### src/rtl/iq_pkg.sv
// Shared defaults and entry layout for the out-of-order issue queue.
package iq_pkg;

   localparam int unsigned IQ_DEPTH     = 8;
   localparam int unsigned IQ_TAG_W     = 6;
   localparam int unsigned IQ_PAYLOAD_W = 64;
   localparam int unsigned IQ_NUM_WK    = 2;

   typedef struct packed {
      logic                    valid;
      logic [IQ_PAYLOAD_W-1:0] payload;
      logic [IQ_TAG_W-1:0]     src1_tag;
      logic [IQ_TAG_W-1:0]     src2_tag;
      logic                    src1_rdy;
      logic                    src2_rdy;
   } iq_entry_t;

endpackage

### src/rtl/iq_age_select.sv
// Age-matrix oldest-first selector: grants the oldest requesting slot
// regardless of physical slot position.
module iq_age_select #(
   parameter int unsigned DEPTH = 8
) (
   input  logic             clk,
   input  logic             rst_n,
   input  logic             flush,
   input  logic [DEPTH-1:0] valid,
   input  logic [DEPTH-1:0] alloc,
   input  logic [DEPTH-1:0] req,
   output logic [DEPTH-1:0] grant,
   output logic             any_grant
);

   // older[i][j] set means slot i was enqueued before slot j
   logic [DEPTH-1:0] older [DEPTH];
   logic [DEPTH-1:0] blocked;

   always_ff @(posedge clk) begin
      if (!rst_n || flush) begin
         for (int unsigned i = 0; i < DEPTH; i++) begin
            older[i] <= '0;
         end
      end else begin
         for (int unsigned k = 0; k < DEPTH; k++) begin
            if (alloc[k]) begin
               for (int unsigned j = 0; j < DEPTH; j++) begin
                  older[j][k] <= valid[j];
                  older[k][j] <= 1'b0;
               end
            end
         end
      end
   end

   always_comb begin
      blocked = '0;
      grant   = '0;
      for (int unsigned i = 0; i < DEPTH; i++) begin
         for (int unsigned j = 0; j < DEPTH; j++) begin
            if (j != i && req[j] && older[j][i]) begin
               blocked[i] = 1'b1;
            end
         end
         grant[i] = req[i] && !blocked[i];
      end
      any_grant = |req;
   end

endmodule

### src/rtl/issue_queue.sv
// Unified issue queue: any-slot allocation, tag wakeup with same-cycle
// enqueue bypass, oldest-eligible issue and full-queue flush.
module issue_queue
   import iq_pkg::*;
#(
   parameter int unsigned DEPTH     = IQ_DEPTH,
   parameter int unsigned TAG_W     = IQ_TAG_W,
   parameter int unsigned PAYLOAD_W = IQ_PAYLOAD_W,
   parameter int unsigned NUM_WK    = IQ_NUM_WK
) (
   input  logic                      clk,
   input  logic                      rst_n,
   input  logic                      enq_valid,
   output logic                      enq_ready,
   input  logic [PAYLOAD_W-1:0]      enq_payload,
   input  logic [TAG_W-1:0]          enq_src1_tag,
   input  logic [TAG_W-1:0]          enq_src2_tag,
   input  logic                      enq_src1_rdy,
   input  logic                      enq_src2_rdy,
   input  logic [NUM_WK-1:0]         wk_valid,
   input  logic [NUM_WK*TAG_W-1:0]   wk_tag,
   output logic                      iss_valid,
   input  logic                      iss_ready,
   output logic [PAYLOAD_W-1:0]      iss_payload,
   input  logic                      flush,
   output logic [$clog2(DEPTH):0]    count
);

   localparam int unsigned CW = $clog2(DEPTH) + 1;

   logic [DEPTH-1:0]     valid;
   logic [DEPTH-1:0]     rdy1;
   logic [DEPTH-1:0]     rdy2;
   logic [TAG_W-1:0]     tag1    [DEPTH];
   logic [TAG_W-1:0]     tag2    [DEPTH];
   logic [PAYLOAD_W-1:0] payload [DEPTH];
   logic [CW-1:0]        count_q;

   logic [DEPTH-1:0]     wk1;
   logic [DEPTH-1:0]     wk2;
   logic [DEPTH-1:0]     elig;
   logic [DEPTH-1:0]     free_oh;
   logic                 free_found;
   logic [DEPTH-1:0]     alloc;
   logic [DEPTH-1:0]     grant;
   logic [DEPTH-1:0]     valid_next;
   logic                 enq_fire;
   logic                 iss_fire;
   logic                 enq_rdy1;
   logic                 enq_rdy2;

   function automatic logic wk_hit(
      input logic [TAG_W-1:0]        tag,
      input logic [NUM_WK-1:0]       wv,
      input logic [NUM_WK*TAG_W-1:0] wt
   );
      logic hit;
      hit = 1'b0;
      for (int unsigned p = 0; p < NUM_WK; p++) begin
         if (wv[p] && wt[p*TAG_W +: TAG_W] == tag) begin
            hit = 1'b1;
         end
      end
      return hit;
   endfunction

   assign enq_ready = (count_q < CW'(DEPTH)) && !flush;
   assign enq_fire  = enq_valid && enq_ready;
   assign iss_fire  = iss_valid && iss_ready;
   assign count     = count_q;

   // Tag 0 is the zero register; a matching broadcast this cycle also counts.
   assign enq_rdy1 = enq_src1_rdy || (enq_src1_tag == '0) ||
                     wk_hit(enq_src1_tag, wk_valid, wk_tag);
   assign enq_rdy2 = enq_src2_rdy || (enq_src2_tag == '0) ||
                     wk_hit(enq_src2_tag, wk_valid, wk_tag);

   always_comb begin
      wk1  = '0;
      wk2  = '0;
      for (int unsigned i = 0; i < DEPTH; i++) begin
         wk1[i] = wk_hit(tag1[i], wk_valid, wk_tag);
         wk2[i] = wk_hit(tag2[i], wk_valid, wk_tag);
      end
      elig = valid & rdy1 & rdy2;
   end

   // Allocation only looks at the current valid vector, so a slot freed
   // by this cycle's issue is not handed out until the next cycle.
   always_comb begin
      free_oh    = '0;
      free_found = 1'b0;
      for (int unsigned i = 0; i < DEPTH; i++) begin
         if (!valid[i] && !free_found) begin
            free_oh[i] = 1'b1;
            free_found = 1'b1;
         end
      end
      alloc = enq_fire ? free_oh : '0;
   end

   always_comb begin
      valid_next = (valid & ~(iss_fire ? grant : '0)) | alloc;
      iss_payload = '0;
      for (int unsigned i = 0; i < DEPTH; i++) begin
         if (grant[i]) begin
            iss_payload = iss_payload | payload[i];
         end
      end
   end

   iq_age_select #(
      .DEPTH (DEPTH)
   ) u_age_select (
      .clk       (clk),
      .rst_n     (rst_n),
      .flush     (flush),
      .valid     (valid),
      .alloc     (alloc),
      .req       (elig),
      .grant     (grant),
      .any_grant (iss_valid)
   );

   always_ff @(posedge clk) begin
      if (!rst_n || flush) begin
         valid   <= '0;
         count_q <= '0;
      end else begin
         valid   <= valid_next;
         count_q <= count_q + CW'(enq_fire) - CW'(iss_fire);
      end
   end

   always_ff @(posedge clk) begin
      for (int unsigned i = 0; i < DEPTH; i++) begin
         if (alloc[i]) begin
            payload[i] <= enq_payload;
            tag1[i]    <= enq_src1_tag;
            tag2[i]    <= enq_src2_tag;
            rdy1[i]    <= enq_rdy1;
            rdy2[i]    <= enq_rdy2;
         end else begin
            rdy1[i]    <= rdy1[i] | wk1[i];
            rdy2[i]    <= rdy2[i] | wk2[i];
         end
      end
   end

   a_count_bound : assert property (
      @(posedge clk) disable iff (!rst_n) count_q <= CW'(DEPTH));
   a_grant_onehot : assert property (
      @(posedge clk) disable iff (!rst_n) $onehot0(grant));

endmodule
### config.mk
export PLATFORM = ihp-sg13g2
export DESIGN_NAME = issue_queue
export DESIGN_NICKNAME = d
export VERILOG_FILES = /design/src/rtl/iq_pkg.sv /design/src/rtl/iq_age_select.sv /design/src/rtl/issue_queue.sv
export SDC_FILE = /design/constraint.sdc
export NUM_CORES = 1
export LEC_CHECK = 0
export CAP_MARGIN = 15
export CORE_MARGIN = 24
export CORE_UTILIZATION = 28
export DETAILED_ROUTE_END_ITERATION = 7
export DONT_BUFFER_PORTS = 1
export SYNTH_ARGS = -nofsm -noshare
export SYNTH_HDL_FRONTEND = slang
export SYNTH_SLANG_ARGS = --single-unit
### constraint.sdc
create_clock -name clk -period 1.1 [get_ports clk]
set_input_delay 0 -clock clk [delete_from_list [all_inputs] [get_ports clk]]
set_output_delay 0 -clock clk [all_outputs]
set_load 0.01 [all_outputs]
== Word level (Yosys, flattened, before mapping) ==
Memories as Yosys holds them, arrays and structs flattened.
Cells that the tools add are included.

* Logic and storage cells: 722
* Bits in read-only memories: 0
* RAM bits: 672
* Bits in registers: 28
* Memories: 4
* Bits in latches: 0
* Input bits: 97

* $lt $le $gt $ge: 1
* Bitwise logic cells: 156
* Reductions and logical operators: 162
* Divide/modulo/power cells: 0
* $mul: 0
* $add $sub $neg: 2
* Multiplexer cells: 357
* Shifts and indexed selects: 0
* Eq/ne operators: 36

{| class="wikitable"
|+ Memories
! name !! depth !! bits a word !! read ports !! clocked after memory_dff !! wr ports !! line !! source
|-
| payload || 8 || 64 || 8 || 0 || 1 || issue_queue.sv:36 || <nowiki>logic [PAYLOAD_W-1:0] payload [DEPTH];</nowiki>
|-
| u_age_select.older || 8 || 8 || 8 || 0 || 8 || iq_age_select.sv:17 || <nowiki>logic [DEPTH-1:0] older [DEPTH];</nowiki>
|-
| tag1 || 8 || 6 || 8 || 0 || 1 || issue_queue.sv:34 || <nowiki>logic [TAG_W-1:0] tag1 [DEPTH];</nowiki>
|-
| tag2 || 8 || 6 || 8 || 0 || 1 || issue_queue.sv:35 || <nowiki>logic [TAG_W-1:0] tag2 [DEPTH];</nowiki>
|}

{| class="wikitable"
|+ Operators with widths
! operator !! count
|-
| two-way mux 64 bit || 15
|-
| bitwise OR 64 bit || 7
|-
| OR reduction 64 bit || 7
|-
| two-way mux 1 bit || 305
|-
| equality test 6 bit || 36
|-
| bitwise OR 1 bit || 144
|-
| logical AND 1 bit || 110
|-
| two-way mux 6 bit || 14
|-
| OR reduction 6 bit || 14
|-
| two-way mux 3 bit || 21
|-
| bitwise AND 8 bit || 3
|-
| logical NOT 1 bit || 23
|-
| two-way mux 8 bit || 2
|-
| logical NOT 6 bit || 2
|-
| inverter 8 bit || 1
|-
| bitwise OR 8 bit || 1
|-
| OR reduction 8 bit || 1
|-
| logical OR 1 bit || 5
|-
| adder 4 x 1 -> 4 bit || 1
|-
| less-than comparator 4 bit, second input constant || 1
|-
| subtractor 4 x 1 -> 4 bit || 1
|}

== Longest topological paths before layout ==
Gate-level depths: netlist of run 1.

* Depth in word-level cells: 32
* Gate-level depth with buffers: 9

== Cells and area by module ==
A second synthesis of run 1 with hierarchy kept.

* Cell total of the unflattened synthesis: 2552
* Area, all modules: 58430.1 sq um

{| class="wikitable"
|+ Modules (own cells, without submodules)
! module !! cells each !! instances !! area each (sq um) !! sequential area each (sq um)
|-
| issue_queue || 2244 || 1 || 53422.6 || 31156.9
|-
| iq_age_select || 308 || 1 || 5007.6 || 2743.4
|}

== Worst setup path after synthesis of run 1 ==
No wires, ideal clock.

* Path kind: register -> register
* Start: reg count_q[3], in the netlist count[3]
* End: mem payload[1][16] in the netlist's numbering
* Cell stages (with the launch flop): 9
* Data arrival time: 1.164 ns
* Setup time: 0.122 ns
* Clock period less this slack: 1.287 ns
* Slack: -0.187 ns
* Cells stage by stage: dfrbpq_1 -> nor2_2 -> and4_1 -> buf_8 -> and4_1 -> buf_8 -> buf_16 -> buf_16 -> mux2_1

* Cells in the longest elaborated chain, start to end: 14
* Elaborated cells between the ends (all ways): 47

{| class="wikitable"
|+ Ends and longest elaborated chain
! item !! line !! source
|-
| start: declaration || issue_queue.sv:37 || <nowiki>logic [CW-1:0] count_q;</nowiki>
|-
| start signal: assignment || issue_queue.sv:131 || <nowiki>count_q <= count_q + CW'(enq_fire) - CW'(iss_fire);</nowiki>
|-
| less-than comparator 4 bit (*) || issue_queue.sv:67 || <nowiki>assign enq_ready = (count_q < CW'(DEPTH)) && !flush;</nowiki>
|-
| logical AND 1 bit (*) || issue_queue.sv:67 ||
|-
| via enq_ready || issue_queue.sv:14 || <nowiki>output logic enq_ready,</nowiki>
|-
| logical AND 1 bit (*) || issue_queue.sv:68 || <nowiki>assign enq_fire = enq_valid && enq_ready;</nowiki>
|-
| two-way mux 8 bit (*) || issue_queue.sv:99 || <nowiki>alloc = enq_fire ? free_oh : '0;</nowiki>
|-
| two-way mux 1 bit || issue_queue.sv:137 || <nowiki>if (alloc[i]) begin</nowiki>
|-
| two-way mux 1 bit (not written as such) || issue_queue.sv:138 || <nowiki>payload[i] <= enq_payload;</nowiki>
|-
| OR reduction 64 bit (no line) || -- ||
|-
| two-way mux 3 bit (no line) or two-way mux 1 bit (tied branches) (7 in a row) || -- ||
|-
| end: declaration || issue_queue.sv:36 ||
|}

Mark *: on every way through the listed nets, which the timed path passes. The rest lies on a longest branch.

== Final worst setup path of run 1 ==
* Start: reg rdy1[1]
* End: reg valid[5]

* Cells in the longest elaborated chain, start to end: 15
* Elaborated cells between the ends (all ways): 17

{| class="wikitable"
|+ Ends and longest elaborated chain
! item !! line !! source
|-
| start: declaration || issue_queue.sv:32 || <nowiki>logic [DEPTH-1:0] rdy1;</nowiki>
|-
| start signal: indexed assignment || issue_queue.sv:141 || <nowiki>rdy1[i] <= enq_rdy1;</nowiki>
|-
| start signal: indexed assignment || issue_queue.sv:144 || <nowiki>rdy1[i] <= rdy1[i] | wk1[i];</nowiki>
|-
| bitwise AND 8 bit (*) (2 in a row) || issue_queue.sv:85 || <nowiki>elig = valid & rdy1 & rdy2;</nowiki>
|-
| logical AND 1 bit || iq_age_select.sv:42 || <nowiki>if (j != i && req[j] && older[j][i]) begin</nowiki>
|-
| two-way mux 1 bit (6 in a row) || iq_age_select.sv:42 ||
|-
| logical NOT 1 bit || iq_age_select.sv:46 || <nowiki>grant[i] = req[i] && !blocked[i];</nowiki>
|-
| logical AND 1 bit || iq_age_select.sv:46 ||
|-
| two-way mux 8 bit (*) || issue_queue.sv:103 || <nowiki>valid_next = (valid & ~(iss_fire ? grant : '0)) | alloc;</nowiki>
|-
| inverter 8 bit (*) || issue_queue.sv:103 ||
|-
| bitwise AND 8 bit (*) || issue_queue.sv:103 ||
|-
| bitwise OR 8 bit (*) || issue_queue.sv:103 ||
|-
| end signal: assignment || issue_queue.sv:130 || <nowiki>valid <= valid_next;</nowiki>
|-
| end: declaration || issue_queue.sv:31 || <nowiki>logic [DEPTH-1:0] valid;</nowiki>
|}

Mark *: on every way between the ends. The rest lies on a longest branch, timed or not.
A chain may end at the register's enable or synchronous reset.

==> flow_metrics.py, run 1 <==
metrics = {
    "status": {
        "status": "complete, but fails checks",
        "violations": "max-fanout violations, negative setup slack",
    },
    "worst_setup_path": {
        "cp_num_buf_inv": 15,
        "cp_data_required_time_ns": 1.32,
        "cp-start-kind": "register",
        "critPathKind": "register to register",
        "r2r_setup_slack_ns": -0.75,
        "path_cells": "buf_8 -> buf_1 -> nand4_1 -> nand4_1 -> buf_1 -> buf_1 -> buf_1 -> buf_1 -> buf_1 -> buf_1 -> buf_1 -> buf_2 -> buf_2 -> buf_1 -> buf_1 -> buf_1 -> buf_1 -> or2_1 -> o21ai_1 -> a21oi_1",
        "timing.critical_path.from": "rdy1[1]$_DFF_P_",
        "reg2reg_depth": 20,
        "slowest_stage": "dfrbpq_1",
        "crit_arrival_ns": 2.07,
        "endpoint_kind": "register",
        "reg2reg_to": "valid[5]$_SDFF_PP0_",
        "r2r_start": "rdy1[1]$_DFF_P_",
        "path_delay_family": "buffers and inverters",
        "cpPeakStageDelay_ns": 0.20,
        "worst-path-max-fanout": 7,
        "cp_common_cell": "buf_1",
    },
    "cells_and_area": {
        "design_area_sq_um": 79200,
        "layout_commonest_cell": "tiehi",
        "nFillCells": 12758,
        "mostFrequentLayoutCells": "tiehi, dfrbpq_1, mux2_1, a22oi_1, buf_1",
        "diodes": 0,
        "drive_above_1_share_pct": 15.5,
        "areaGrowthSynthToFinish_pct": 31.4,
        "layout.nets": 3910,
    },
    "timing": {
        "skew_ns": 0.0279,
        "relSlewSlack_pct": 69.4,
        "setup_viol": 742,
        "maxSlewViolCount": 0,
        "rsz0062_at_grt": "yes",
        "whs_ns": 0.00114,
        "setup_tns_ns": -196.80,
        "layout_min_cycle_time_ns": 1.85,
        "period_share_pct": 169,
        "drv_fanout": 1,
        "worst_slew_pin_slew_ns": 0.768,
        "hold_viol_final": 0,
        "setup_slack_ns": -0.754,
        "fmax_ghz": 0.539,
    },
    "global_route": {
        "antenna_found_initial": 4,
        "grt_pass1_wl_mm": 201,
        "grt_max_degree": 18,
        "grtUsageTotal_pct": 6.67,
        "overflow": 0,
        "grt_pass1_vias": 24709,
    },
    "floorplan": {
        "fp.dieW_um": 512,
        "fp.dieH_um": 512,
        "coreArea_sq_um": 214000,
        "start_util_pct": 28.2,
        "io-pin-count": 167,
        "dieArea_sq_um": 262000,
        "rows": 122,
        "taps": 0,
    },
    "worst_hold_path": {
        "hold_path_end": "rdy1[0]$_DFF_P_",
        "hold_class": "input port to register",
        "min_from": "wk_tag[7]",
        "whs_path_depth": 4,
    },
    "logic_synthesis": {
        "syn_area_sq_um": 60300,
        "ys_seq_area_share_pct": 56.3,
        "syn_area_per_cell_sq_um": 23.5,
        "synthCells": 2559,
        "yosys.area.top_type": "dfrbpq_1",
        "synth_cell_types": 34,
        "synth_seq_cells": 692,
        "ys.warnings.count": 1,
        "synth_ff_type": "dfrbpq_1",
        "synthTopCellsByArea": "dfrbpq_1, mux2_1, a22oi_1",
        "synth_top_cell_area_share_pct": 56.3,
    },
    "cts": {
        "htree_num_levels": 4,
        "cts-root-buf": "buf_16",
        "cts_buffers": 104,
        "clk_pin_slew_worst_paths_ns": 0.03,
        "cts.sinks": 692,
        "clock_latency_ns": 0.36,
        "clk_path_buf_depth": 3,
        "cts_tree": "built",
    },
    "placement": {
        "place_hpwl_mm": 97.9,
        "place_congestion": 0.503,
        "placed_area_sq_um": 69400,
        "port_buffers": 0,
    },
    "route": {
        "wl_mm": 138,
        "wire_per_inst_um": 36.2,
        "drc": 0,
        "drt_first_iter_violations": 1006,
        "drt_pass1_iterations": 5,
        "final_antenna_net_count": 0,
        "vias": 23008,
        "viasPerCell": 6.02,
    },
    "power_and_ir_drop": {
        "total_power_mw": 62.1,
        "p_per_area_nw_per_um2": 785,
        "vdd_drop_max_mv": 11.5,
        "leakage_nw": 9130,
    },
    "run": {
        "drv_cap": 0,
    },
}
[Yosys cell counts, drive strengths merged (2+ instances only)]
cell / n
or2: 9
xnor2: 112
nor2: 45
xor2: 105
dfrbpq: 692
nor4: 55
a221oi: 2
and4: 4
a22oi: 256
mux2: 614
a21oi: 79
inv: 11
nor3: 4
nand2b: 5
and3: 9
o21ai: 15
or4: 3
nor2b: 3
nand2: 29
nand3: 24
and2: 4
buf: 300
nand4: 175
[state kept, by name (all words and copies together), names as in the netlist]
signal / cells
rdy2: 8
tag1: 48
payload: 512
valid: 8
u_age_select.older: 56
tag2: 48
rdy1: 8
count: 4
[through the flow]
step                      std cells  setup slack [ns]  util, %
after CTS                      3805            -0.763     36.8
after floorplan                3250            -0.120        -
after detailed placement       3498            -0.452     32.4
after global routing           3824            -0.961     37.0
final                          3824            -0.754     37.0
after global placement         3498            -0.464     32.4
[final cells by class]
type	count	area [sq um]	area share [%]
Timing Repair Buffer	757	13200	16.6
Multi-Input combinational cell	1555	21900	27.6
Sequential cell	692	33900	42.8
Clock buffer	113	5130	6.47
Inverter	11	59.9	0.0756
Clock inverter	4	21.8	0.0275
Tie cell	692	5020	6.34
[metal layers]
| layer | global-route usage, % | up-vias | wire length [um] |
|---|---|---|---|
| Metal5 | 0 | - | 115 |
| Metal4 | 0.0235 | 12 | 2870 |
| Metal3 | 11.7 | 442 | 65600 |
| Metal2 | 15.3 | 10808 | 69700 |
| Metal1 | - | 11746 | - |
[repair_timing]
item	in CTS	in global routing
resized for setup	198	55
hold buffers	102	0
setup buffers	103	33
setup endpoints to repair	748	752
pin swaps	158	108
hold endpoints to repair	645	0
[kinds of logic after synthesis]
| kind of cell | synth area share (%) |
|---|---|
| buffers and inverters | 7.63 |
| and+or+nand+nor | 6.28 |
| other | 0.0120 |
| xor gates and xnor gates | 5.23 |
| DFF | 56.3 |
| muxes | 18.5 |
| AOI/OAI and AO/OA | 6.09 |
[worst reg2reg max path: cells and delay by family (launching register included)]
family	cells	stage delay [ns]
AND/OR/NAND/NOR	3	0.30
AO/OA/AOI/OAI	2	0.16
buffers and inverters	15	1.07
flip-flops	1	0.20
[how the worst max path moves through the flow]
| stage | endpoint | slack (ns) | cells past startpoint |
|---|---|---|---|
| 2_1_floorplan | payload[1][193]$_DFFE_PP_ | -0.12 | 8 |
| 3_3_place_gp | iss_payload[39] | -0.46 | 11 |
| 3_5_place_dp | iss_payload[53] | -0.45 | 10 |
| 4_1_cts | iss_payload[18] | -0.76 | 10 |
| 5_1_grt | iss_payload[43] | -0.96 | 10 |
| 6_report | valid[5]$_SDFF_PP0_ | -0.75 | 20 |
[report_power, final]
part           internal, mW  switching, mW  total, mW
logic                  1.68           1.45       3.13
registers              35.7          0.591       36.3
clock network          14.9           7.82       22.7
total                  52.3           9.85       62.1
Power figures use the tool's default switching activity.
==> inputs of run 2 (changes only) <==
Settings changed: CTS_CLUSTER_DIAMETER set to 30.
Clock period 1.1 ns to 1.6 ns, I/O delays scaled along.
==> run 2 against run 1 <==
Against the previous run: the flow finishes with violations (negative hold slack, max-fanout violations, negative setup slack); clock power up 54%; worst hold slack worse by 0.016 ns; die area unchanged; fmax down 12%; cell area up 5.4%; count of clock-buffer cells in the layout up 183; sequential power down 31%; register-to-register slack better by 0.26 ns; wire length up 4.7%; total power down 0.18%; worst setup slack better by 0.26 ns; highest routed layer unchanged.
==> flow_metrics.py, run 2 (synthesis gave the netlist of run 1 again) <==
metrics = {
    "floorplan": {
        "dieArea_sq_um": 262000,
        "start_util_pct": 28.2,
        "rows": 122,
        "fp.dieW_um": 512,
        "taps": 0,
        "io-pin-count": 167,
        "coreArea_sq_um": 214000,
        "fp.dieH_um": 512,
    },
    "worst_hold_path": {
        "hold_class": "input port to register",
    },
    "run": {
        "drv_cap": 0,
    },
    "cells_and_area": {
        "regArea_sq_um": 33900,
        "drive_above_1_share_pct": 17.3,
        "areaGrowthSynthToFinish_pct": 38.5,
        "layout_commonest_cell": "tiehi",
        "top_register": "payload",
        "mostFrequentLayoutCells": "tiehi, dfrbpq_1, mux2_1, buf_16, a22oi_1",
        "layout.nets": 3907,
        "largest_register_ffs": 512,
        "nFillCells": 12451,
        "reg_top3": "payload: 512 flops, u_age_select.older: 56 flops",
        "fin_util_pct": 39.0,
        "diodes": 0,
        "multiInputGateArea_sq_um": 21800,
    },
    "cts": {
        "cts-root-buf": "buf_16",
        "clk_path_buf_depth": 4,
        "htree_num_levels": 5,
        "clk_pin_slew_worst_paths_ns": 0.02,
        "clock_latency_ns": 0.43,
        "cts_tree": "built",
        "cts.sinks": 692,
        "cts_buffers": 261,
    },
    "worst_setup_path": {
        "cp_num_buf_inv": 17,
        "critPathKind": "register to register",
        "path_cells": "buf_8 -> nand4_1 -> nand4_1 -> buf_1 -> buf_1 -> buf_1 -> buf_2 -> buf_1 -> buf_1 -> buf_1 -> buf_1 -> buf_1 -> buf_1 -> buf_1 -> buf_1 -> buf_1 -> buf_1 -> buf_1 -> buf_1 -> or2_1 -> o21ai_1 -> a21oi_1",
        "cp_common_cell": "buf_1",
        "endpoint_kind": "register",
        "cpPeakStageDelay_ns": 0.22,
        "worst-path-max-fanout": 6,
        "cp_data_required_time_ns": 1.88,
        "crit_arrival_ns": 2.38,
        "slowest_stage": "dfrbpq_2",
        "cp-start-kind": "register",
        "r2r_setup_slack_ns": -0.50,
        "path_delay_family": "buffers and inverters",
    },
    "timing": {
        "setup_slack_ns": -0.498,
        "drv_fanout": 1,
        "period_share_pct": 131,
        "skew_ns": 0.0271,
        "hold_viol_final": 5,
        "maxSlewViolCount": 0,
        "worst_slew_pin_slew_ns": 0.499,
        "setup_viol": 65,
        "fmax_ghz": 0.477,
        "relSlewSlack_pct": 80.1,
        "rsz0062_at_grt": "yes",
        "whs_ns": -0.0144,
        "layout_min_cycle_time_ns": 2.10,
    },
    "global_route": {
        "overflow": 0,
        "grt_pass1_wl_mm": 210,
        "grt_max_degree": 18,
        "grtUsageTotal_pct": 6.97,
        "antenna_found_initial": 5,
        "grt_pass1_vias": 25365,
    },
    "placement": {
        "place_congestion": 0.502,
        "post-place-ws_ns": -0.176,
        "place_hpwl_mm": 96.3,
        "port_buffers": 0,
    },
    "status": {
        "status": "complete, but fails checks",
        "violations": "negative hold slack, max-fanout violations, negative setup slack",
    },
    "route": {
        "drc": 0,
        "drt_first_iter_violations": 1253,
        "vias": 23716,
        "final_antenna_net_count": 0,
        "wire_per_inst_um": 36.4,
        "wl_mm": 145,
        "drt_pass1_iterations": 5,
        "viasPerCell": 5.97,
    },
    "power_and_ir_drop": {
        "leakage_nw": 8970,
        "p_per_area_nw_per_um2": 743,
        "vdd_drop_max_mv": 22.7,
    },
}
==> run 2: changes by cell type in the layout (fill, tap and decap cells not counted), moves of 4 or more <==
cell,change
a21oi_1,+4
a21oi_2,-4
buf_1,-30
buf_16,+118
buf_2,+31
buf_4,-54
buf_8,-66
dfrbpq_1,-9
dfrbpq_2,+9
dlygate4sd3_1,+24
inv_1,+65
inv_2,+57
inv_4,+6
==> run 2: where the power goes <==
group	switching, mW	internal [mW]
clock network	8.86	26.1
registers	0.420	24.6
logic	0.998	1.09
==> run 2: final cells by class <==
class / instances / share of cell area [%]
clock buffers: 296 / 15.5
repair buffers: 597 / 10.6
flip-flops and latches: 692 / 40.7
multi-input cells: 1555 / 26.1
inverters: 11 / 0.0718
clock inverters: 132 / 1.02
tie cells: 692 / 6.02
==> run 2: worst reg2reg max path, delay by kind of cell (launching register included) <==
| family | cells | stage delay [ns] |
|---|---|---|
| buffers and inverters | 17 | 1.25 |
| and+or+nand+nor | 3 | 0.34 |
| DFF | 1 | 0.22 |
| AOI/OAI and AO/OA | 2 | 0.18 |
==> run 2: stage by stage <==
| step | cell area [sq um] | cells | total power [mW] | TNS [ns] |
|---|---|---|---|---|
| 6_report | 83400 | 3975 | 62.0 | -18.31 |
| 2_1_floorplan | 65300 | 3250 | 26.3 | 0 |
| 3_3_place_gp | 64800 | 3316 | 26.4 | -0.471 |
| 5_1_grt | 83400 | 3975 | 63.3 | -30.46 |
| 4_1_cts | 82700 | 3936 | 62.0 | -18.07 |
| 3_5_place_dp | 64800 | 3316 | 26.5 | -0.627 |
==> run 2: per-layer routing <==
| layer | vias to the layer above | wire length (um) | global-route usage [%] |
|---|---|---|---|
| Metal1 | 11940 | - | - |
| Metal4 | 19 | 4740 | 0.252 |
| Metal3 | 601 | 66300 | 11.8 |
| Metal2 | 11156 | 73700 | 16.3 |
| Metal5 | - | 124 | 0 |
==> run 2: final timing paths <==
path / startpoint / end / cells past startpoint
worst max-delay path: rdy1[4]$_DFF_P_ / valid[0]$_SDFF_PP0_ / 22
worst min-delay path: wk_tag[6] / rdy2[0]$_DFF_P_ / 5
worst max register to register: rdy1[4]$_DFF_P_ / valid[0]$_SDFF_PP0_ / 22
worst min register to register: u_age_select.older[1][10]$_DFFE_PP_ / u_age_select.older[1][10]$_DFFE_PP_ / 2
==> run 2: repair_timing <==
item	4_1_cts	5_1_grt
gates resized for setup	209	49
setup endpoints to repair	65	157
hold buffers	124	2
gates cloned	0	0
setup buffers	73	35
hold endpoints to repair	644	4
pin swaps	132	79
